[config.mk]
export PLATFORM = ihp-sg13g2
export DESIGN_NAME = sccb_init_seq_flat
export DESIGN_NICKNAME = d
export VERILOG_FILES = /design/src/rtl/sccb_init_pkg.sv /design/src/rtl/axi4_lite_if.sv /design/src/rtl/sccb_init_seq_ms_timer.sv /design/src/rtl/sccb_init_seq.sv /design/src/flat_wrapper.sv
export SDC_FILE = /design/constraint.sdc
export NUM_CORES = 1
export LEC_CHECK = 0
export BUFFER_PORTS_ARGS = -buffer_cell sg13g2_buf_4
export CAP_MARGIN = 30
export CORE_MARGIN = 24
export CORE_UTILIZATION = 54
export CTS_CLUSTER_DIAMETER = 30
export DETAILED_ROUTE_END_ITERATION = 10
export PLACE_DENSITY = 0.91
export SETUP_SLACK_MARGIN = 0.5
export SYNTH_ARGS = -nofsm -noshare
export SYNTH_HDL_FRONTEND = slang
export SYNTH_SLANG_ARGS = --single-unit
[constraint.sdc]
create_clock -name clk_i -period 1.9 [get_ports clk_i]
set_input_delay 0.19 -clock clk_i [delete_from_list [all_inputs] [get_ports clk_i]]
set_output_delay 0.19 -clock clk_i [all_outputs]
set_load 0.02 [all_outputs]
[src/rtl/sccb_init_pkg.sv]
// sccb_init_pkg: init-table entry layout, opcodes and decode helper shared by the init sequencer.
package sccb_init_pkg;
  typedef enum logic [1:0] {
    OP_WRITE  = 2'd0,
    OP_DELAY  = 2'd1,
    OP_VERIFY = 2'd2,
    OP_END    = 2'd3
  } sccb_op_e;
  localparam int OP_MSB   = 31;
  localparam int OP_LSB   = 30;
  localparam int RSV_MSB  = 29;
  localparam int RSV_LSB  = 24;
  localparam int ADDR_MSB = 23;
  localparam int ADDR_LSB = 8;
  localparam int DATA_MSB = 7;
  localparam int DATA_LSB = 0;
  typedef struct packed {
    sccb_op_e    op;
    logic [5:0]  rsvd;
    logic [15:0] addr;
    logic [7:0]  data;
  } sccb_init_entry_t;
  function automatic sccb_init_entry_t unpack_entry(input logic [31:0] w);
    sccb_init_entry_t e;
    e.op   = sccb_op_e'(w[OP_MSB:OP_LSB]);
    e.rsvd = w[RSV_MSB:RSV_LSB];
    e.addr = w[ADDR_MSB:ADDR_LSB];
    e.data = w[DATA_MSB:DATA_LSB];
    return e;
  endfunction
endpackage

[src/rtl/axi4_lite_if.sv]
// axi4_lite_if: AXI4-Lite channel bundle between the init sequencer and the SCCB master register window.
interface axi4_lite_if #(parameter int ADDR_W = 32);
  logic              awvalid;
  logic              awready;
  logic [ADDR_W-1:0] awaddr;
  logic              wvalid;
  logic              wready;
  logic [31:0]       wdata;
  logic [3:0]        wstrb;
  logic              bvalid;
  logic              bready;
  logic [1:0]        bresp;
  logic              arvalid;
  logic              arready;
  logic [ADDR_W-1:0] araddr;
  logic              rvalid;
  logic              rready;
  logic [31:0]       rdata;
  logic [1:0]        rresp;
  modport master (
    output awvalid, awaddr, wvalid, wdata, wstrb, bready, arvalid, araddr, rready,
    input  awready, wready, bvalid, bresp, arready, rvalid, rdata, rresp
  );
  modport slave (
    input  awvalid, awaddr, wvalid, wdata, wstrb, bready, arvalid, araddr, rready,
    output awready, wready, bvalid, bresp, arready, rvalid, rdata, rresp
  );
endinterface

[src/rtl/sccb_init_seq_ms_timer.sv]
// sccb_ms_timer: 1 ms prescaler driving a 16-bit millisecond down-counter.
module sccb_ms_timer #(
  parameter int CLK_FREQ = 74_250_000
) (
  input  logic        clk_i,
  input  logic        rst_n_i,
  input  logic        load_i,
  input  logic [15:0] ms_i,
  output logic        expired_o
);
  localparam int TICKS = (CLK_FREQ / 1000 > 0) ? CLK_FREQ / 1000 : 1;
  localparam int PW    = (TICKS > 1) ? $clog2(TICKS) : 1;
  logic [PW-1:0] r_pre;
  logic [15:0]   r_ms;
  logic          w_tick;
  assign w_tick = r_pre == PW'(TICKS - 1);
  always_ff @(posedge clk_i or negedge rst_n_i) begin
    if (!rst_n_i) begin
      r_pre <= '0;
      r_ms  <= '0;
    end else if (load_i) begin
      r_pre <= '0;
      r_ms  <= ms_i;
    end else if (r_ms != 16'd0) begin
      r_pre <= w_tick ? '0 : r_pre + 1'b1;
      r_ms  <= w_tick ? r_ms - 16'd1 : r_ms;
    end
  end
  // Flag the final tick itself so the caller leaves on exactly N ms, not N ms + 1 cycle.
  assign expired_o = (r_ms == 16'd0) || (r_ms == 16'd1 && w_tick);
endmodule

[src/rtl/sccb_init_seq.sv]
// sccb_init_seq: walks a sensor init table and replays it as AXI4-Lite writes, delays and
// read-back verifies against the SCCB master, reporting done/error and the failing entry.
module sccb_init_seq
  import sccb_init_pkg::*;
#(
  parameter int CLK_FREQ     = 74_250_000,
  parameter int TABLE_DEPTH  = 256,
  parameter int RESP_TIMEOUT = 1_000_000,
  parameter int AXI_ADDR_W   = 32
) (
  input  logic                           clk_i,
  input  logic                           rst_n_i,
  input  logic                           start_i,
  output logic [$clog2(TABLE_DEPTH)-1:0] tbl_addr_o,
  input  logic [31:0]                    tbl_data_i,
  axi4_lite_if.master                    sccb_if,
  output logic                           busy_o,
  output logic                           done_o,
  output logic                           err_o,
  output logic [$clog2(TABLE_DEPTH)-1:0] err_idx_o,
  output logic [7:0]                     err_rdata_o
);
  localparam int IW  = $clog2(TABLE_DEPTH);
  localparam int TOW = $clog2(RESP_TIMEOUT + 1);
  typedef enum logic [3:0] {
    S_IDLE, S_FETCH, S_DECODE, S_WR_REQ, S_WR_RESP, S_RD_REQ, S_RD_RESP,
    S_DLY, S_NEXT, S_DONE, S_ERR
  } state_e;
  state_e            r_state;
  sccb_init_entry_t  r_entry;
  logic [IW-1:0]     r_idx;
  logic [IW-1:0]     r_err_idx;
  logic [7:0]        r_err_rdata;
  logic              r_busy;
  logic              r_done;
  logic              r_err;
  logic              r_awvalid;
  logic              r_wvalid;
  logic              r_bready;
  logic              r_arvalid;
  logic              r_rready;
  logic [AXI_ADDR_W-1:0] r_awaddr;
  logic [AXI_ADDR_W-1:0] r_araddr;
  logic [31:0]       r_wdata;
  logic [3:0]        r_wstrb;
  logic [TOW-1:0]    r_tmo;
  sccb_init_entry_t  w_ent;
  logic              w_load;
  logic              w_expired;
  logic              w_tmo_hit;
  logic              w_aw_ok;
  logic              w_w_ok;
  logic [IW:0]       w_idx_inc;
  logic              w_wrap;
  logic              w_unused;
  assign w_ent     = unpack_entry(tbl_data_i);
  assign w_load    = (r_state == S_DECODE) && (w_ent.op == OP_DELAY) && (w_ent.addr != 16'd0);
  assign w_tmo_hit = r_tmo == TOW'(RESP_TIMEOUT - 1);
  assign w_aw_ok   = !r_awvalid || sccb_if.awready;
  assign w_w_ok    = !r_wvalid || sccb_if.wready;
  assign w_idx_inc = {1'b0, r_idx} + 1'b1;
  assign w_wrap    = w_idx_inc == (IW + 1)'(TABLE_DEPTH);
  assign w_unused  = ^{r_entry.op, r_entry.rsvd, r_entry.addr, sccb_if.bresp, sccb_if.rresp,
                       sccb_if.rdata[31:8]};
  sccb_ms_timer #(.CLK_FREQ(CLK_FREQ)) u_timer (
    .clk_i     (clk_i),
    .rst_n_i   (rst_n_i),
    .load_i    (w_load),
    .ms_i      (w_ent.addr),
    .expired_o (w_expired)
  );
  always_ff @(posedge clk_i or negedge rst_n_i) begin
    if (!rst_n_i) begin
      r_state     <= S_IDLE;
      r_entry     <= '0;
      r_idx       <= '0;
      r_err_idx   <= '0;
      r_err_rdata <= '0;
      r_busy      <= 1'b0;
      r_done      <= 1'b0;
      r_err       <= 1'b0;
      r_awvalid   <= 1'b0;
      r_wvalid    <= 1'b0;
      r_bready    <= 1'b0;
      r_arvalid   <= 1'b0;
      r_rready    <= 1'b0;
      r_awaddr    <= '0;
      r_araddr    <= '0;
      r_wdata     <= '0;
      r_wstrb     <= '0;
      r_tmo       <= '0;
    end else begin
      case (r_state)
        S_IDLE: if (start_i) begin
          r_done  <= 1'b0;
          r_err   <= 1'b0;
          r_idx   <= '0;
          r_busy  <= 1'b1;
          r_state <= S_FETCH;
        end
        S_FETCH: r_state <= S_DECODE;
        S_DECODE: begin
          r_entry <= w_ent;
          case (w_ent.op)
            OP_WRITE: begin
              r_awvalid <= 1'b1;
              r_wvalid  <= 1'b1;
              r_awaddr  <= AXI_ADDR_W'(w_ent.addr);
              r_wdata   <= {24'd0, w_ent.data};
              r_wstrb   <= 4'b0001;
              r_state   <= S_WR_REQ;
            end
            OP_DELAY: r_state <= (w_ent.addr == 16'd0) ? S_NEXT : S_DLY;
            OP_VERIFY: begin
              r_arvalid <= 1'b1;
              r_araddr  <= AXI_ADDR_W'(w_ent.addr);
              r_state   <= S_RD_REQ;
            end
            default: begin
              r_done  <= 1'b1;
              r_state <= S_DONE;
            end
          endcase
        end
        S_WR_REQ: begin
          if (r_awvalid && sccb_if.awready) r_awvalid <= 1'b0;
          if (r_wvalid && sccb_if.wready) r_wvalid <= 1'b0;
          if (w_aw_ok && w_w_ok) begin
            r_bready <= 1'b1;
            r_tmo    <= '0;
            r_state  <= S_WR_RESP;
          end
        end
        S_WR_RESP: begin
          if (sccb_if.bvalid) begin
            r_bready <= 1'b0;
            r_state  <= S_NEXT;
          end else if (w_tmo_hit) begin
            r_bready  <= 1'b0;
            r_err     <= 1'b1;
            r_err_idx <= r_idx;
            r_state   <= S_ERR;
          end else begin
            r_tmo <= r_tmo + 1'b1;
          end
        end
        S_RD_REQ: if (sccb_if.arready) begin
          r_arvalid <= 1'b0;
          r_rready  <= 1'b1;
          r_tmo     <= '0;
          r_state   <= S_RD_RESP;
        end
        S_RD_RESP: begin
          if (sccb_if.rvalid) begin
            r_rready <= 1'b0;
            if (sccb_if.rdata[7:0] == r_entry.data) begin
              r_state <= S_NEXT;
            end else begin
              r_err       <= 1'b1;
              r_err_idx   <= r_idx;
              r_err_rdata <= sccb_if.rdata[7:0];
              r_state     <= S_ERR;
            end
          end else if (w_tmo_hit) begin
            r_rready  <= 1'b0;
            r_err     <= 1'b1;
            r_err_idx <= r_idx;
            r_state   <= S_ERR;
          end else begin
            r_tmo <= r_tmo + 1'b1;
          end
        end
        S_DLY: if (w_expired) r_state <= S_NEXT;
        S_NEXT: begin
          r_idx   <= w_idx_inc[IW-1:0];
          r_done  <= w_wrap;
          r_state <= w_wrap ? S_DONE : S_FETCH;
        end
        S_DONE, S_ERR: begin
          r_busy  <= 1'b0;
          r_state <= S_IDLE;
        end
        default: r_state <= S_IDLE;
      endcase
    end
  end
  assign tbl_addr_o      = r_idx;
  assign busy_o          = r_busy;
  assign done_o          = r_done;
  assign err_o           = r_err;
  assign err_idx_o       = r_err_idx;
  assign err_rdata_o     = r_err_rdata;
  assign sccb_if.awvalid = r_awvalid;
  assign sccb_if.awaddr  = r_awaddr;
  assign sccb_if.wvalid  = r_wvalid;
  assign sccb_if.wdata   = r_wdata;
  assign sccb_if.wstrb   = r_wstrb;
  assign sccb_if.bready  = r_bready;
  assign sccb_if.arvalid = r_arvalid;
  assign sccb_if.araddr  = r_araddr;
  assign sccb_if.rready  = r_rready;
endmodule
[src/flat_wrapper.sv]
// flat-port wrapper written by rule: the top's interface ports become plain ports
module sccb_init_seq_flat import sccb_init_pkg::*;
#(
  parameter int CLK_FREQ     = 74_250_000,
  parameter int TABLE_DEPTH  = 256,
  parameter int RESP_TIMEOUT = 1_000_000,
  parameter int AXI_ADDR_W   = 32
)
  (clk_i, rst_n_i, start_i, tbl_addr_o, tbl_data_i, busy_o, done_o, err_o, err_idx_o, err_rdata_o, sccb_if_awvalid, sccb_if_awaddr, sccb_if_wvalid, sccb_if_wdata, sccb_if_wstrb, sccb_if_bready, sccb_if_arvalid, sccb_if_araddr, sccb_if_rready, sccb_if_awready, sccb_if_wready, sccb_if_bvalid, sccb_if_bresp, sccb_if_arready, sccb_if_rvalid, sccb_if_rdata, sccb_if_rresp);
  axi4_lite_if sccb_if_i ();
  input  logic clk_i;
  input  logic rst_n_i;
  input  logic start_i;
  output logic [$clog2(TABLE_DEPTH)-1:0] tbl_addr_o;
  input  logic [31:0] tbl_data_i;
  output logic busy_o;
  output logic done_o;
  output logic err_o;
  output logic [$clog2(TABLE_DEPTH)-1:0] err_idx_o;
  output logic [7:0] err_rdata_o;
  output wire logic [$bits(sccb_if_i.awvalid)-1:0] sccb_if_awvalid;
  output wire logic [$bits(sccb_if_i.awaddr)-1:0] sccb_if_awaddr;
  output wire logic [$bits(sccb_if_i.wvalid)-1:0] sccb_if_wvalid;
  output wire logic [$bits(sccb_if_i.wdata)-1:0] sccb_if_wdata;
  output wire logic [$bits(sccb_if_i.wstrb)-1:0] sccb_if_wstrb;
  output wire logic [$bits(sccb_if_i.bready)-1:0] sccb_if_bready;
  output wire logic [$bits(sccb_if_i.arvalid)-1:0] sccb_if_arvalid;
  output wire logic [$bits(sccb_if_i.araddr)-1:0] sccb_if_araddr;
  output wire logic [$bits(sccb_if_i.rready)-1:0] sccb_if_rready;
  input wire logic [$bits(sccb_if_i.awready)-1:0] sccb_if_awready;
  input wire logic [$bits(sccb_if_i.wready)-1:0] sccb_if_wready;
  input wire logic [$bits(sccb_if_i.bvalid)-1:0] sccb_if_bvalid;
  input wire logic [$bits(sccb_if_i.bresp)-1:0] sccb_if_bresp;
  input wire logic [$bits(sccb_if_i.arready)-1:0] sccb_if_arready;
  input wire logic [$bits(sccb_if_i.rvalid)-1:0] sccb_if_rvalid;
  input wire logic [$bits(sccb_if_i.rdata)-1:0] sccb_if_rdata;
  input wire logic [$bits(sccb_if_i.rresp)-1:0] sccb_if_rresp;
  assign sccb_if_awvalid = sccb_if_i.awvalid;
  assign sccb_if_awaddr = sccb_if_i.awaddr;
  assign sccb_if_wvalid = sccb_if_i.wvalid;
  assign sccb_if_wdata = sccb_if_i.wdata;
  assign sccb_if_wstrb = sccb_if_i.wstrb;
  assign sccb_if_bready = sccb_if_i.bready;
  assign sccb_if_arvalid = sccb_if_i.arvalid;
  assign sccb_if_araddr = sccb_if_i.araddr;
  assign sccb_if_rready = sccb_if_i.rready;
  assign sccb_if_i.awready = sccb_if_awready;
  assign sccb_if_i.wready = sccb_if_wready;
  assign sccb_if_i.bvalid = sccb_if_bvalid;
  assign sccb_if_i.bresp = sccb_if_bresp;
  assign sccb_if_i.arready = sccb_if_arready;
  assign sccb_if_i.rvalid = sccb_if_rvalid;
  assign sccb_if_i.rdata = sccb_if_rdata;
  assign sccb_if_i.rresp = sccb_if_rresp;
  sccb_init_seq #(.CLK_FREQ(CLK_FREQ), .TABLE_DEPTH(TABLE_DEPTH), .RESP_TIMEOUT(RESP_TIMEOUT), .AXI_ADDR_W(AXI_ADDR_W)) u_core (.clk_i(clk_i), .rst_n_i(rst_n_i), .start_i(start_i), .tbl_addr_o(tbl_addr_o), .tbl_data_i(tbl_data_i), .sccb_if(sccb_if_i), .busy_o(busy_o), .done_o(done_o), .err_o(err_o), .err_idx_o(err_idx_o), .err_rdata_o(err_rdata_o));
endmodule
[ihp-sg13g2_excerpts/config.mk]
# From ihp-sg13g2/config.mk (excerpt)
# A value set with ?= is a default, which the design's own settings replace.
export DONT_USE_CELLS += \
sg13g2_lgcp_1 \
sg13g2_sighold \
sg13g2_slgcp_1 \
sg13g2_dfrbp_2
export IO_PLACER_V ?= Metal2
export IO_PLACER_H ?= Metal3
export MIN_ROUTING_LAYER    ?= Metal2
export MAX_ROUTING_LAYER    ?= Metal5
[ihp-sg13g2_excerpts/tech.lef]
# From ihp-sg13g2/lef/sg13g2_tech.lef (excerpt)
LAYER Metal2
  TYPE ROUTING ;
  DIRECTION VERTICAL ;
  PITCH 0.48 ;
  WIDTH 0.20 ;
END Metal2
LAYER Metal3
  TYPE ROUTING ;
  DIRECTION HORIZONTAL ;
  PITCH 0.42 ;
  WIDTH 0.20 ;
END Metal3
LAYER Metal4
  TYPE ROUTING ;
  DIRECTION VERTICAL ;
  PITCH 0.48 ;
  WIDTH 0.20 ;
END Metal4
LAYER Metal5
  TYPE ROUTING ;
  DIRECTION HORIZONTAL ;
  PITCH 0.42 ;
  WIDTH 0.20 ;
END Metal5
# From ihp-sg13g2/lef/sg13g2_stdcell.lef (excerpt)
SITE CoreSite
  CLASS CORE ;
  SIZE 0.48 BY 3.78 ;
END CoreSite
[ihp-sg13g2_excerpts/setRC.tcl]
# From ihp-sg13g2/setRC.tcl (excerpt)
# Resistance in kohm and capacitance in pF, per um of wire. Final timing uses extracted values instead.
set_layer_rc -layer Metal2 -resistance 2.53519E-03 -capacitance 1.69121E-04
set_layer_rc -layer Metal3 -resistance 1.54329E-03 -capacitance 1.82832E-04
set_layer_rc -layer Metal4 -resistance 6.31424E-04 -capacitance 1.66454E-04
set_layer_rc -layer Metal5 -resistance 6.84051E-04 -capacitance 8.57431E-05
set_wire_rc -signal -resistance 2.07259E-03 -capacitance 1.73072E-04
set_wire_rc -clock -resistance 2.48603E-03 -capacitance 1.44812E-04
[ihp-sg13g2_excerpts/cells.lib]
/* Excerpt of the cell library that the flow read, with its values unchanged. Cells: for some kinds
   of gate, the type with the most total area after synthesis (run 1). It also covers part of the
   worst setup path after synthesis (run 1). Delay tables are given for some arcs of that path, cut
   to the rows and columns near its slews and loads. Where several tables fit an arc's edges, the
   slowest sets its delay; tables that set no delay on this path are left out. The other tables are
   samples, cut to their first index points. Other cells, attributes and tables are omitted. */
/* ihp-sg13g2/lib/sg13g2_stdcell_typ_1p20V_25C.lib */
library (sg13g2_stdcell_typ_1p20V_25C) {
  delay_model : table_lookup;
  capacitive_load_unit (1,pf);
  leakage_power_unit : "1pW";
  time_unit : "1ns";
  voltage_unit : "1V";
  input_threshold_pct_fall : 50;
  input_threshold_pct_rise : 50;
  nom_temperature : 25;
  nom_voltage : 1.2;
  output_threshold_pct_fall : 50;
  output_threshold_pct_rise : 50;
  slew_lower_threshold_pct_fall : 20;
  slew_lower_threshold_pct_rise : 20;
  slew_upper_threshold_pct_fall : 80;
  slew_upper_threshold_pct_rise : 80;
  operating_conditions (sg13g2_stdcell_typ_1p20V_25C) {
    process : 1;
    temperature : 25;
    voltage : 1.2;
  }
  lu_table_template (TIMING_DELAY_7x7ds1) {
    variable_1 : input_net_transition;
    variable_2 : total_output_net_capacitance;
  }
  power_lut_template (passive_POWER_7x1ds1) {
    variable_1 : input_transition_time;
  }
  cell (sg13g2_a221oi_1) {
    area : 14.5152;
    pin (Y) {
      direction : "output";
      function : "!((A1*A2)+(B1*B2)+C1)";
      timing () {
        related_pin : "B2";
        timing_sense : negative_unate;
        timing_type : combinational;
        when : "(A1 * !A2 * B1 * !C1)";
        cell_rise (TIMING_DELAY_7x7ds1) {
          index_1 ("0.0186, 0.0966");
          index_2 ("0.001, 0.0234");
          values ( \
            "0.107336, 0.3069", \
            "0.136267, 0.33759" \
          );
        }
      }
    }
    pin (A1) {
      direction : "input";
      capacitance : 0.00296655;
      rise_capacitance : 0.00294125;
      fall_capacitance : 0.00299185;
    }
    pin (A2) {
      direction : "input";
      capacitance : 0.00300247;
      rise_capacitance : 0.00305076;
      fall_capacitance : 0.00295419;
    }
    pin (B1) {
      direction : "input";
      capacitance : 0.00292453;
      rise_capacitance : 0.00291621;
      fall_capacitance : 0.00293285;
    }
    pin (B2) {
      direction : "input";
      capacitance : 0.00302059;
      rise_capacitance : 0.00308525;
      fall_capacitance : 0.00295594;
    }
    pin (C1) {
      direction : "input";
      capacitance : 0.0028559;
      rise_capacitance : 0.00293337;
      fall_capacitance : 0.00277843;
    }
  }
  cell (sg13g2_buf_1) {
    area : 7.2576;
    cell_leakage_power : 110.317;
    pin (X) {
      direction : "output";
      function : "A";
    }
    pin (A) {
      direction : "input";
      capacitance : 0.00226339;
      rise_capacitance : 0.00229273;
      fall_capacitance : 0.00223405;
    }
  }
  cell (sg13g2_buf_2) {
    area : 9.072;
    pin (X) {
      direction : "output";
      function : "A";
      timing () {
        related_pin : "A";
        timing_sense : positive_unate;
        timing_type : combinational;
        cell_rise (TIMING_DELAY_7x7ds1) {
          index_1 ("0.0966, 0.174");
          index_2 ("0.001, 0.0468, 0.078");
          values ( \
            "0.0935084, 0.164723, 0.20844", \
            "0.117733, 0.190429, 0.234213" \
          );
        }
      }
    }
    pin (A) {
      direction : "input";
      capacitance : 0.00261926;
      rise_capacitance : 0.002663;
      fall_capacitance : 0.00257552;
    }
  }
  cell (sg13g2_dfrbpq_1) {
    area : 48.9888;
    cell_leakage_power : 510.516;
    pin (Q) {
      direction : "output";
      function : "IQ";
      timing () {
        related_pin : "CLK";
        timing_sense : non_unate;
        timing_type : rising_edge;
        cell_fall (TIMING_DELAY_7x7ds1) {
          index_1 ("0.0186, 0.0966");
          index_2 ("0.001, 0.0234");
          values ( \
            "0.154285, 0.209118", \
            "0.191894, 0.246853" \
          );
        }
      }
    }
    pin (CLK) {
      direction : "input";
      capacitance : 0.00276968;
      rise_capacitance : 0.00296935;
      fall_capacitance : 0.00253673;
      internal_power () {
        rise_power (passive_POWER_7x1ds1) {
          index_1 ("0.0186, 0.0966, 0.174");
          values ( \
            "0.0110468, 0.0106605, 0.0106869" \
          );
        }
      }
    }
    pin (D) {
      direction : "input";
      capacitance : 0.00141962;
      rise_capacitance : 0.00140953;
      fall_capacitance : 0.00142972;
    }
    pin (RESET_B) {
      direction : "input";
      capacitance : 0.00508666;
      rise_capacitance : 0.00509659;
      fall_capacitance : 0.00507838;
    }
    ff (IQ,IQN) {
      clear : "RESET_B'";
      clocked_on : "CLK";
      next_state : "D";
    }
  }
  cell (sg13g2_mux2_1) {
    area : 18.144;
    cell_leakage_power : 246.339;
    pin (X) {
      direction : "output";
      function : "(!S*A0)+(S*A1)";
      timing () {
        related_pin : "S";
        timing_sense : negative_unate;
        timing_type : combinational;
        when : "(A0 * !A1)";
        cell_fall (TIMING_DELAY_7x7ds1) {
          index_1 ("0.0186, 0.0966, 0.174");
          index_2 ("0.001, 0.0234, 0.039");
          values ( \
            "0.138607, 0.204684, 0.240811", \
            "0.171992, 0.237997, 0.274246", \
            "0.193266, 0.259153, 0.295551" \
          );
        }
      }
    }
    pin (A0) {
      direction : "input";
      capacitance : 0.00278055;
      rise_capacitance : 0.00282301;
      fall_capacitance : 0.00273808;
    }
    pin (A1) {
      direction : "input";
      capacitance : 0.00288461;
      rise_capacitance : 0.0029269;
      fall_capacitance : 0.00284232;
    }
    pin (S) {
      direction : "input";
      capacitance : 0.00505031;
      rise_capacitance : 0.00509659;
      fall_capacitance : 0.00500403;
    }
  }
  cell (sg13g2_nand3_1) {
    area : 9.072;
    pin (Y) {
      direction : "output";
      function : "!(A*B*C)";
      timing () {
        related_pin : "C";
        timing_sense : negative_unate;
        timing_type : combinational;
        cell_fall (TIMING_DELAY_7x7ds1) {
          index_1 ("0.0186, 0.0966, 0.174");
          index_2 ("0.001, 0.0234");
          values ( \
            "0.0571511, 0.192513", \
            "0.0828929, 0.223763", \
            "0.099889, 0.250183" \
          );
        }
      }
    }
    pin (A) {
      direction : "input";
      capacitance : 0.00287977;
      rise_capacitance : 0.00291574;
      fall_capacitance : 0.0028438;
    }
    pin (B) {
      direction : "input";
      capacitance : 0.00300949;
      rise_capacitance : 0.00311491;
      fall_capacitance : 0.00290407;
    }
    pin (C) {
      direction : "input";
      capacitance : 0.00297917;
      rise_capacitance : 0.00310025;
      fall_capacitance : 0.00285809;
    }
  }
}
Use of the excerpt's cells after synthesis (run 1)
{"cell_type": "dfrbpq_1", "count": 138, "total_area_um2": 6760.5}
{"cell_type": "mux2_1", "count": 71, "total_area_um2": 1288.2}
{"cell_type": "buf_1", "count": 77, "total_area_um2": 558.8}
{"cell_type": "nand3_1", "count": 22, "total_area_um2": 199.6}
{"cell_type": "buf_2", "count": 19, "total_area_um2": 172.4}
{"cell_type": "a221oi_1", "count": 1, "total_area_um2": 14.5}
{"cell_type": "types not in the excerpt (30)", "count": 392, "total_area_um2": 3931.4}
{"cell_type": "total", "count": 720, "total_area_um2": 12925.3}

Slew, load and delay along the worst setup path after synthesis (run 1)
OpenSTA, ideal clock, no wires.
{"block": "synth_path_start", "path_type": "reg2reg", "launch_clk_at_ns": 0.0000}
{"cell_type": "dfrbpq_1", "arc": "CLK->Q", "edges": "rise->fall", "input_slew_ns": 0.0000, "fanout": 4, "load_cap_pF": 0.0144, "arc_delay_ns": 0.1780, "t_out_ns": 0.1780}
{"cell_type": "nor4_1", "arc": "A->Y", "edges": "fall->rise", "input_slew_ns": 0.0528, "fanout": 3, "load_cap_pF": 0.0083, "arc_delay_ns": 0.2136, "t_out_ns": 0.3916}
{"cell_type": "and3_1", "arc": "C->X", "edges": "rise->rise", "input_slew_ns": 0.1995, "fanout": 1, "load_cap_pF": 0.0039, "arc_delay_ns": 0.1679, "t_out_ns": 0.5595}
{"cell_type": "buf_4", "arc": "A->X", "edges": "rise->rise", "input_slew_ns": 0.0380, "fanout": 6, "load_cap_pF": 0.0242, "arc_delay_ns": 0.1003, "t_out_ns": 0.6598}
{"cell_type": "nand3_1", "arc": "C->Y", "edges": "rise->fall", "input_slew_ns": 0.0418, "fanout": 1, "load_cap_pF": 0.0026, "arc_delay_ns": 0.0744, "t_out_ns": 0.7342}
{"cell_type": "a21o_1", "arc": "B1->X", "edges": "fall->fall", "input_slew_ns": 0.0785, "fanout": 1, "load_cap_pF": 0.0030, "arc_delay_ns": 0.1207, "t_out_ns": 0.8549}
{"cell_type": "a221oi_1", "arc": "B2->Y", "edges": "fall->rise", "input_slew_ns": 0.0282, "fanout": 1, "load_cap_pF": 0.0027, "arc_delay_ns": 0.1257, "t_out_ns": 0.9806}
{"cell_type": "buf_2", "arc": "A->X", "edges": "rise->rise", "input_slew_ns": 0.1039, "fanout": 4, "load_cap_pF": 0.0176, "arc_delay_ns": 0.1216, "t_out_ns": 1.1022}
{"cell_type": "mux2_1", "arc": "S->X", "edges": "rise->fall", "input_slew_ns": 0.0500, "fanout": 1, "load_cap_pF": 0.0014, "arc_delay_ns": 0.1533, "t_out_ns": 1.2555}
{"block": "synth_capture", "arrival_time_ns": 1.2555, "required_time_ns": 1.7776, "path_slack_ns": 0.5221}

==> run_results.csv, run 1 <==
group,metric,value,unit
route,dr.pass1.iters,5,
route,vias_per_cell,6.75,
synthesis,syn_inst,720,
cts,clk_path_buf_depth,3,
global_route,grt_use_total,0.0951,
setup_path,max_stage_delay,0.23,ns
route,drt_iter0_markers,718,
setup_path,worst_r2r_endpoint,"u_core.r_state[1]",
setup_path,path_class,"reg2reg",
final_layout,drive_above_1_share,0.258,
sta,setup_viol,0,
sta,setup_ws,0.331,ns
synthesis,synth.distinct_cells,36,
sta,fanout_violations,1,
cts,cts_tree,"done",
route,ant_nets,0,
sta,fin_crit_sh,0.826,
floorplanning,tapCellCount,0,
synthesis,avgSynthCellArea,18.0,um^2
placement,gp_congestion,0.540,
setup_path,cp.depth,7,
sta,final-hold-violation-count,0,
synthesis,yosysWarnings,1,
cts,clk_pin_slew,0.03,ns
sta,tightestPinTransition,0.313,ns
placement,post-place-ws,0.247,ns
global_route,grt_max_degree,17,
cts,htree_levels,5,
sta,finClkSkew,0.0169,ns
cts,numCtsBuffers,49,
final_layout,syn_to_final_growth,37.9,%
run_status,status,"finished, violations left",
route,drcViolationCount,0,
global_route,grt_pass1_vias,5945,
setup_path,startpoint,"u_core.u_timer.r_pre[8]",
global_route,overflow,0,
synthesis,synth_seq_cells,138,
setup_path,critPathMaxFanout,3,
hold_path,hold_path_depth,2,
cts,clk_latency,0.38,ns
sta,fmax,638,MHz
sta,slew_violations,0,
synthesis,synth_top_area_frac,0.523,
cts,root_buffer,"buf_8",
setup_path,cp.required,2.15,ns
setup_path,reg2reg_depth,7,
pwr,p_per_area,749,nW/um^2
global_route,antenna_found_initial,0,
setup_path,startpoint_type,"flip-flop",
placement,numPortBuffers,114,
setup_path,critPathTopFamily,"simple AND/OR/NAND/NOR gates",
route,drt_wl_total,36.1,mm
route,wl_per_cell,35.2,um
setup_path,rrSetupSlack,0.33,ns
global_route,grt_pass1_wl,44.8,mm
pwr,ir_drop,11.3,mV
sta,finalSetupTns,0,ns
cts,cts_sinks,138,
setup_path,cp_slowest_cell,"a221oi_1",
placement,dpl.hpwl,20.6,mm
sta,rsz0062_at_grt,"true",
setup_path,crit_path_cell_trace,"nand2b_1, nor4_2, nand4_1, a21o_1, a221oi_1, buf_2, mux2_1",
final_layout,n_antenna_cell,0,
floorplanning,rows,40,
floorplanning,pin_count,208,
synthesis,synth_top_cell_by_area,"dfrbpq_1",
hold_path,hp-start,"tbl_data_i[0]",
hold_path,hold_path_class,"in2reg",
setup_path,end_kind,"flip-flop",
floorplanning,dieArea,41100,um^2
floorplanning,fp.dieH,203,um
setup_path,arrival,1.82,ns
synthesis,syn_area,12900,um^2
route,vias,6929,
setup_path,reg2reg_from,"u_core.u_timer.r_pre[8]",
run_status,failed_checks,"fanout limit",
floorplanning,die_w,203,um
sta,max_slew_margin,0.875,
final_layout,nets,1094,
floorplanning,core_area,23400,um^2
sta,fin_crit,1.57,ns
flow_run,cap_violations,0,
floorplanning,start_util,0.553,
setup_path,worst-path-buf-inv,1,
pwr,power.leakage,0.538,uW
synthesis,synth.top_cells.by_area,"dfrbpq_1 (52%), mux2_1 (10%), buf_1 (4.3%)",
hold_path,min_to,"u_core.r_entry[0]",
synthesis,ys_seq_area_frac,0.523,
==> synthesized netlist by cell type, drive strengths merged <==
library cell  number
a21o              10
a21oi             29
a221oi             1
a22oi             12
and2               9
and3               6
and4               4
buf              103
dfrbpq           138
inv               28
mux2              71
nand2             41
nand2b            11
nand3             22
nand3b             3
nand4             23
nor2              42
nor2b             11
nor3              22
nor4              17
o21ai             52
or2                7
or3               17
or4                6
tielo              1
xnor2             18
xor2              16
==> stage by stage <==
| stage | hold slack, ns | util | total power, uW | cells | area (um^2) |
|---|---|---|---|---|---|
| after CTS | 0.000813 | 0.720 | 12500 | 956 | 16800 |
| after global placement | 0.290 | 0.628 | 8620 | 854 | 14700 |
| after detailed placement | 0.298 | 0.628 | 8730 | 854 | 14700 |
| after floorplan | 0.262 | - | 7500 | 778 | 13300 |
| final | 0.0143 | 0.763 | 13400 | 1026 | 17800 |
| after global routing | -0.0278 | 0.763 | 13800 | 1026 | 17800 |
==> cells by family (layout without fill, tap and decap cells) <==
group           Yosys count  in the layout  synth area share
simple gates            241            241             0.183
compound gates          104            104            0.0783
other cells               1             59          0.000562
xor+xnor                 34             34            0.0382
mux                      71             71            0.0997
buf+inv                 131            379            0.0776
flops                   138            138             0.523
==> metal layers <==
| layer | routed length [um] | GRT usage | vias up |
|---|---|---|---|
| Metal4 | 3690 | 0.00191 | 8 |
| Metal5 | 35 | 0 | - |
| Metal2 | 19600 | 0.267 | 3260 |
| Metal1 | - | - | 3112 |
| Metal3 | 12800 | 0.128 | 549 |
==> flip-flops by register name, indices dropped and copies added (netlist names) <==
name,flops
u_core.busy_o,1
u_core.done_o,1
u_core.err_idx_o,8
u_core.err_o,1
u_core.err_rdata_o,8
u_core.r_entry,8
u_core.r_state,4
u_core.r_tmo,20
u_core.sccb_if.araddr,16
u_core.sccb_if.arvalid,1
u_core.sccb_if.awaddr,16
u_core.sccb_if.awvalid,1
u_core.sccb_if.bready,1
u_core.sccb_if.rready,1
u_core.sccb_if.wdata,8
u_core.sccb_if.wstrb,1
u_core.sccb_if.wvalid,1
u_core.tbl_addr_o,8
u_core.u_timer.r_ms,16
u_core.u_timer.r_pre,17
==> placed cells by master (no fill, tap or decap), types with 3 or more instances in the layout <==
cell	n
dfrbpq_1	115
nor4_2	13
nor3_2	6
mux2_1	71
nor2_2	5
dlygate4sd3_1	23
nor2_1	37
nor4_1	4
a21oi_1	23
buf_8	47
and2_1	9
or2_1	7
and3_1	5
nand4_1	23
a22oi_1	12
or4_1	5
nor3_1	16
nor2b_1	10
dfrbpq_2	23
buf_4	122
buf_1	116
xnor2_1	18
nand3_1	22
buf_2	14
or3_1	17
o21ai_1	52
a21o_1	10
tielo	59
buf_16	19
xor2_1	16
nand2_2	4
nand2b_1	11
a21oi_2	6
inv_1	37
nand3b_1	3
nand2_1	37
==> report_power, final <==
group,internal [uW],switching [uW]
Sequential,5350,582
Combinational,1950,1850
Clock,2510,1120
Total,9810,3550
==> worst max-delay path by stage <==
stage | slack, ns | to
3_5_place_dp | 0.25 | u_core.r_tmo[17]
2_1_floorplan | 0.52 | u_core.r_state[2]
5_1_grt | 0.28 | u_core.r_state[1]
6_report | 0.33 | u_core.r_state[1]
4_1_cts | 0.49 | u_core.r_tmo[17]
3_3_place_gp | 0.31 | u_core.r_state[1]
==> final cells by class <==
cell class	count	area [um^2]
Multi-Input combinational cell	450	5310
Clock buffer	49	1500
Clock inverter	10	54.4
Timing Repair Buffer	292	3580
Fill cell	789	5540
Inverter	28	154
Tie cell	59	428
Sequential cell	138	6800
==> timing repair <==
item / in CTS / in global routing
setup endpoints to repair: 92 / 109
resized for setup: 33 / 60
hold endpoints to repair: 21 / 6
pin swaps: 15 / 44
hold buffers: 18 / 5
setup buffers: 25 / 65
(Power assumes the default switching activity.)
==> inputs of run 2 (changes only) <==
--- a/config.mk
+++ b/config.mk
@@ -5,13 +5,14 @@
 export SDC_FILE = /design/constraint.sdc
 export NUM_CORES = 1
 export LEC_CHECK = 0
+export ABC_AREA = 1
 export BUFFER_PORTS_ARGS = -buffer_cell sg13g2_buf_4
 export CAP_MARGIN = 30
 export CORE_MARGIN = 24
-export CORE_UTILIZATION = 54
+export CORE_UTILIZATION = 48
 export CTS_CLUSTER_DIAMETER = 30
 export DETAILED_ROUTE_END_ITERATION = 10
-export PLACE_DENSITY = 0.91
+export PLACE_DENSITY = 0.86
 export SETUP_SLACK_MARGIN = 0.5
 export SYNTH_ARGS = -nofsm -noshare
 export SYNTH_HDL_FRONTEND = slang
==> constraint.sdc (replaced) <==
create_clock -name clk_i -period 1.4 [get_ports clk_i]
set_input_delay 0.14 -clock clk_i [delete_from_list [all_inputs] [get_ports clk_i]]
set_output_delay 0.14 -clock clk_i [all_outputs]
set_load 0.02 [all_outputs]
==> run 2 against run 1 <==
Against the previous run: the run ends with fanout limit, setup timing unresolved; critical path depth increased by 6; clock skew decreased by 0.0079 ns; synthesized cell count increased by 15%; sequential power increased by 32%; critical path type unchanged; utilization decreased by 0.92 points; critical endpoint is now u_core.r_tmo[5]; largest cell class unchanged; register-to-register slack got worse by 0.39 ns; final cell count increased by 18%; power increased by 32%; global-route usage increased by 0.21 points.
==> run_results.csv, run 2 <==
group,metric,value,unit
run_status,status,"finished, violations left",
run_status,failed_checks,"fanout limit, setup timing",
route,vias,7204,
cts,numCtsBuffers,49,
pwr,combPwrFrac,0.278,
setup_path,critPathMaxFanout,6,
floorplanning,rows,41,
synthesis,yosysWarnings,1,
setup_path,startpoint_type,"flip-flop",
final_layout,largest-register,"u_core.r_tmo",
pwr,p_total,17600,uW
setup_path,rrSetupSlack,-0.06,ns
route,ant_nets,0,
sta,tightestPinTransition,0.231,ns
setup_path,reg2reg_depth,13,
pwr,power.leakage,0.582,uW
pwr,clkPwrFrac,0.277,
setup_path,reg2reg_from,"u_core.r_state[1]",
synthesis,avgSynthCellArea,15.1,um^2
global_route,overflow,0,
sta,setup_viol,15,
floorplanning,core_area,24900,um^2
synthesis,yosysMostFrequentCell,"dfrbpq_1",
final_layout,n_antenna_cell,0,
global_route,antenna_found_initial,0,
floorplanning,die_w,209,um
global_route,grt_max_degree,17,
cts,cts_sinks,138,
pwr,pwr-share-seq,0.444,
synthesis,yosys_most_used_dff,"dfrbpq_1",
synthesis,ys_seq_area_frac,0.543,
hold_path,hold_path_class,"in2reg",
pwr,sw_frac_of_total,0.268,
setup_path,crit_path_cell_trace,"nand2_1, nand2b_2, inv_1, nand2_1, nand2_2, nor2_2, nand3_1, buf_2, buf_1, buf_8, nor3_2, nor2_2, nor3_2",
synthesis,synth-xor-area-share,0.0117,
hold_path,hold_path_depth,3,
pwr,intPower,12900,uW
cts,htree_levels,5,
sta,rsz0062_at_grt,"true",
route,wl_metal3,13.0,mm
sta,fanout_violations,1,
synthesis,synth_seq_cells,138,
pwr,p_per_area,937,nW/um^2
synthesis,synth_simple_gate_area_frac,0.223,
final_layout,final_common_cell,"buf_1",
final_layout,syn_to_final_growth,50.9,%
placement,dpl.hpwl,21.9,mm
global_route,grt_use_total,0.0972,
route,vias_per_cell,5.96,
synthesis,synth.mux.area_fraction,0.0204,
final_layout,largest_reg_flops,20,
final_layout,n_fill_cell,932,
pwr,p_switching,4720,uW
setup_path,critPathTopFamily,"simple AND/OR/NAND/NOR gates",
synthesis,syn_inst,827,
synthesis,synth.top_cells.by_area,"dfrbpq_1 (54%), nand2_1 (7.1%), o21ai_1 (5.9%)",
cts,clk_latency,0.37,ns
final_layout,nets,1275,
final_layout,drive_above_1_share,0.346,
synthesis,synth.distinct_cells,31,
route,drt_iter0_markers,557,
cts,clk_pin_slew,0.03,ns
sta,slew_violations,0,
hold_path,hp-start,"tbl_data_i[22]",
floorplanning,pin_count,208,
route,wl_metal2,18.4,mm
sta,max_slew_margin,0.908,
sta,finalSetupTns,-0.482,ns
synthesis,synth_top_area_frac,0.543,
synthesis,syn_area,12400,um^2
floorplanning,fp.dieH,209,um
global_route,grt_pass1_vias,6861,
setup_path,arrival,1.71,ns
final_layout,fin_area,18800,um^2
placement,numPortBuffers,114,
route,wl_metal4,2.75,mm
route,wl_per_cell,28.4,um
final_layout,final_cell_mix,"buf_1 (131), buf_4 (127), dfrbpq_1 (116)",
sta,final-hold-violation-count,0,
sta,fin_crit_sh,1.04,
setup_path,path_class,"reg2reg",
floorplanning,dieArea,43700,um^2
placement,dpl_cell_area,14900,um^2
sta,setup_ws,-0.0611,ns
synthesis,synth_top_cell_by_area,"dfrbpq_1",
route,drt_wl_total,34.3,mm
sta,fmax,684,MHz
floorplanning,start_util,0.500,
cts,clk_path_buf_depth,3,
synthesis,synth_compound_area_frac,0.101,
global_route,grt_pass1_wl,49.2,mm
setup_path,cp.required,1.65,ns
sta,finClkSkew,0.00897,ns
flow_run,cap_violations,0,
setup_path,worst_r2r_endpoint,"u_core.r_tmo[5]",
pwr,ir_drop,28.0,mV
route,dr.pass1.iters,5,
setup_path,max_stage_delay,0.19,ns
sta,fin_crit,1.46,ns
cts,root_buffer,"buf_8",
route,drcViolationCount,0,
cts,cts_tree,"done",
hold_path,min_to,"u_core.sccb_if.awaddr[14]",
placement,gp_congestion,0.568,
setup_path,cp_slowest_cell,"dfrbpq_2",
floorplanning,tapCellCount,0,
synthesis,yosys-top-cells-count,"dfrbpq_1 (138), nand2_1 (122), inv_1 (105), nor2_1 (84), o21ai_1 (81)",
final_layout,largest_registers,"u_core.r_tmo: 20 flops, u_core.u_timer.r_pre: 17 flops",
setup_path,worst-path-buf-inv,4,
setup_path,end_kind,"flip-flop",
synthesis,synth_comb_area_leader,"simple AND/OR/NAND/NOR gates",
-- run 2: cell types whose count changed in the layout (fill, tap and decap cells not counted), moves of 17 or more --
| cell | change |
|---|---|
| inv_1 | +53 |
| mux2_1 | -57 |
| nor2_2 | +29 |
| nor2_1 | +17 |
| xnor2_1 | -17 |
| nand2_2 | +33 |
| or3_1 | -17 |
| buf_2 | +23 |
| nor3_2 | +20 |
| inv_2 | +21 |
| nand2_1 | +53 |
| o21ai_1 | +29 |
-- run 2: worst max path at each step --
stage                            startpoint                      end  cells after the start
after CTS                 u_core.r_state[1]         u_core.r_tmo[17]                     12
final                     u_core.r_state[1]          u_core.r_tmo[5]                     13
after global placement    u_core.r_state[1]         u_core.r_tmo[10]                     14
after floorplan           u_core.r_state[2]         u_core.r_tmo[19]                     14
after detailed placement     tbl_data_i[10]  u_core.u_timer.r_pre[1]                     11
after global routing      u_core.r_state[3]          u_core.r_tmo[5]                     14
-- run 2: area by class of cell --
| type | count | area (um^2) | area share |
|---|---|---|---|
| Clock inverter | 10 | 54.4 | 0.00290 |
| Tie cell | 59 | 428 | 0.0228 |
| Timing Repair Buffer | 348 | 4270 | 0.227 |
| Inverter | 109 | 700 | 0.0373 |
| Clock buffer | 50 | 1510 | 0.0805 |
| Multi-Input combinational cell | 494 | 5020 | 0.267 |
| Sequential cell | 138 | 6800 | 0.362 |
-- run 2: stage by stage --
| step | utilization | setup slack [ns] | hold slack, ns | cells |
|---|---|---|---|---|
| after global placement | 0.597 | 0.0433 | 0.276 | 1020 |
| after detailed placement | 0.597 | -0.0266 | 0.280 | 1020 |
| after CTS | 0.728 | 0.0541 | 0.00465 | 1175 |
| final | 0.754 | -0.0611 | 0.0365 | 1208 |
| after global routing | 0.754 | -0.173 | 0.0132 | 1208 |
| after floorplan | - | 0.0779 | 0.237 | 885 |
-- run 2: worst register-to-register path, delay by kind of cell, from the launching register on --
kind	cells	stage delay, ns
and+or+nand+nor	9	0.77
DFF	1	0.19
buffers and inverters	4	0.37
-- run 2: per-layer routing --
metal	up-vias	GRT usage	share of wire
Metal1	3446	-	-
Metal3	403	0.133	0.38
Metal5	-	0	0.0014
Metal4	7	0.00895	0.080
Metal2	3348	0.263	0.54
-- run 2: power by group through the flow --
stage	sequential, uW	clock, uW	combinational, uW
6_report	7830	4880	4900
2_1_floorplan	8060	0	1790
4_1_cts	7790	4890	4310
3_5_place_dp	7780	0	3780
3_3_place_gp	7740	0	3660
5_1_grt	7930	5100	5280
-- run 2: repair_timing --
action                                 in CTS  in global routing
hold buffers                               29                  1
endpoints found under the hold margin      59                  1
gates resized for setup                   141                 74
setup buffers                              66                 32
setup endpoints to repair                 139                143
pin swaps                                  42                 39
-- run 2: logic make-up after synthesis --
kind of cell / after synthesis
xor gates and xnor gates: 10
muxes: 14
other: 1
AOI/OAI and AO/OA: 134
buffers and inverters: 194
DFF: 138
and+or+nand+nor: 336
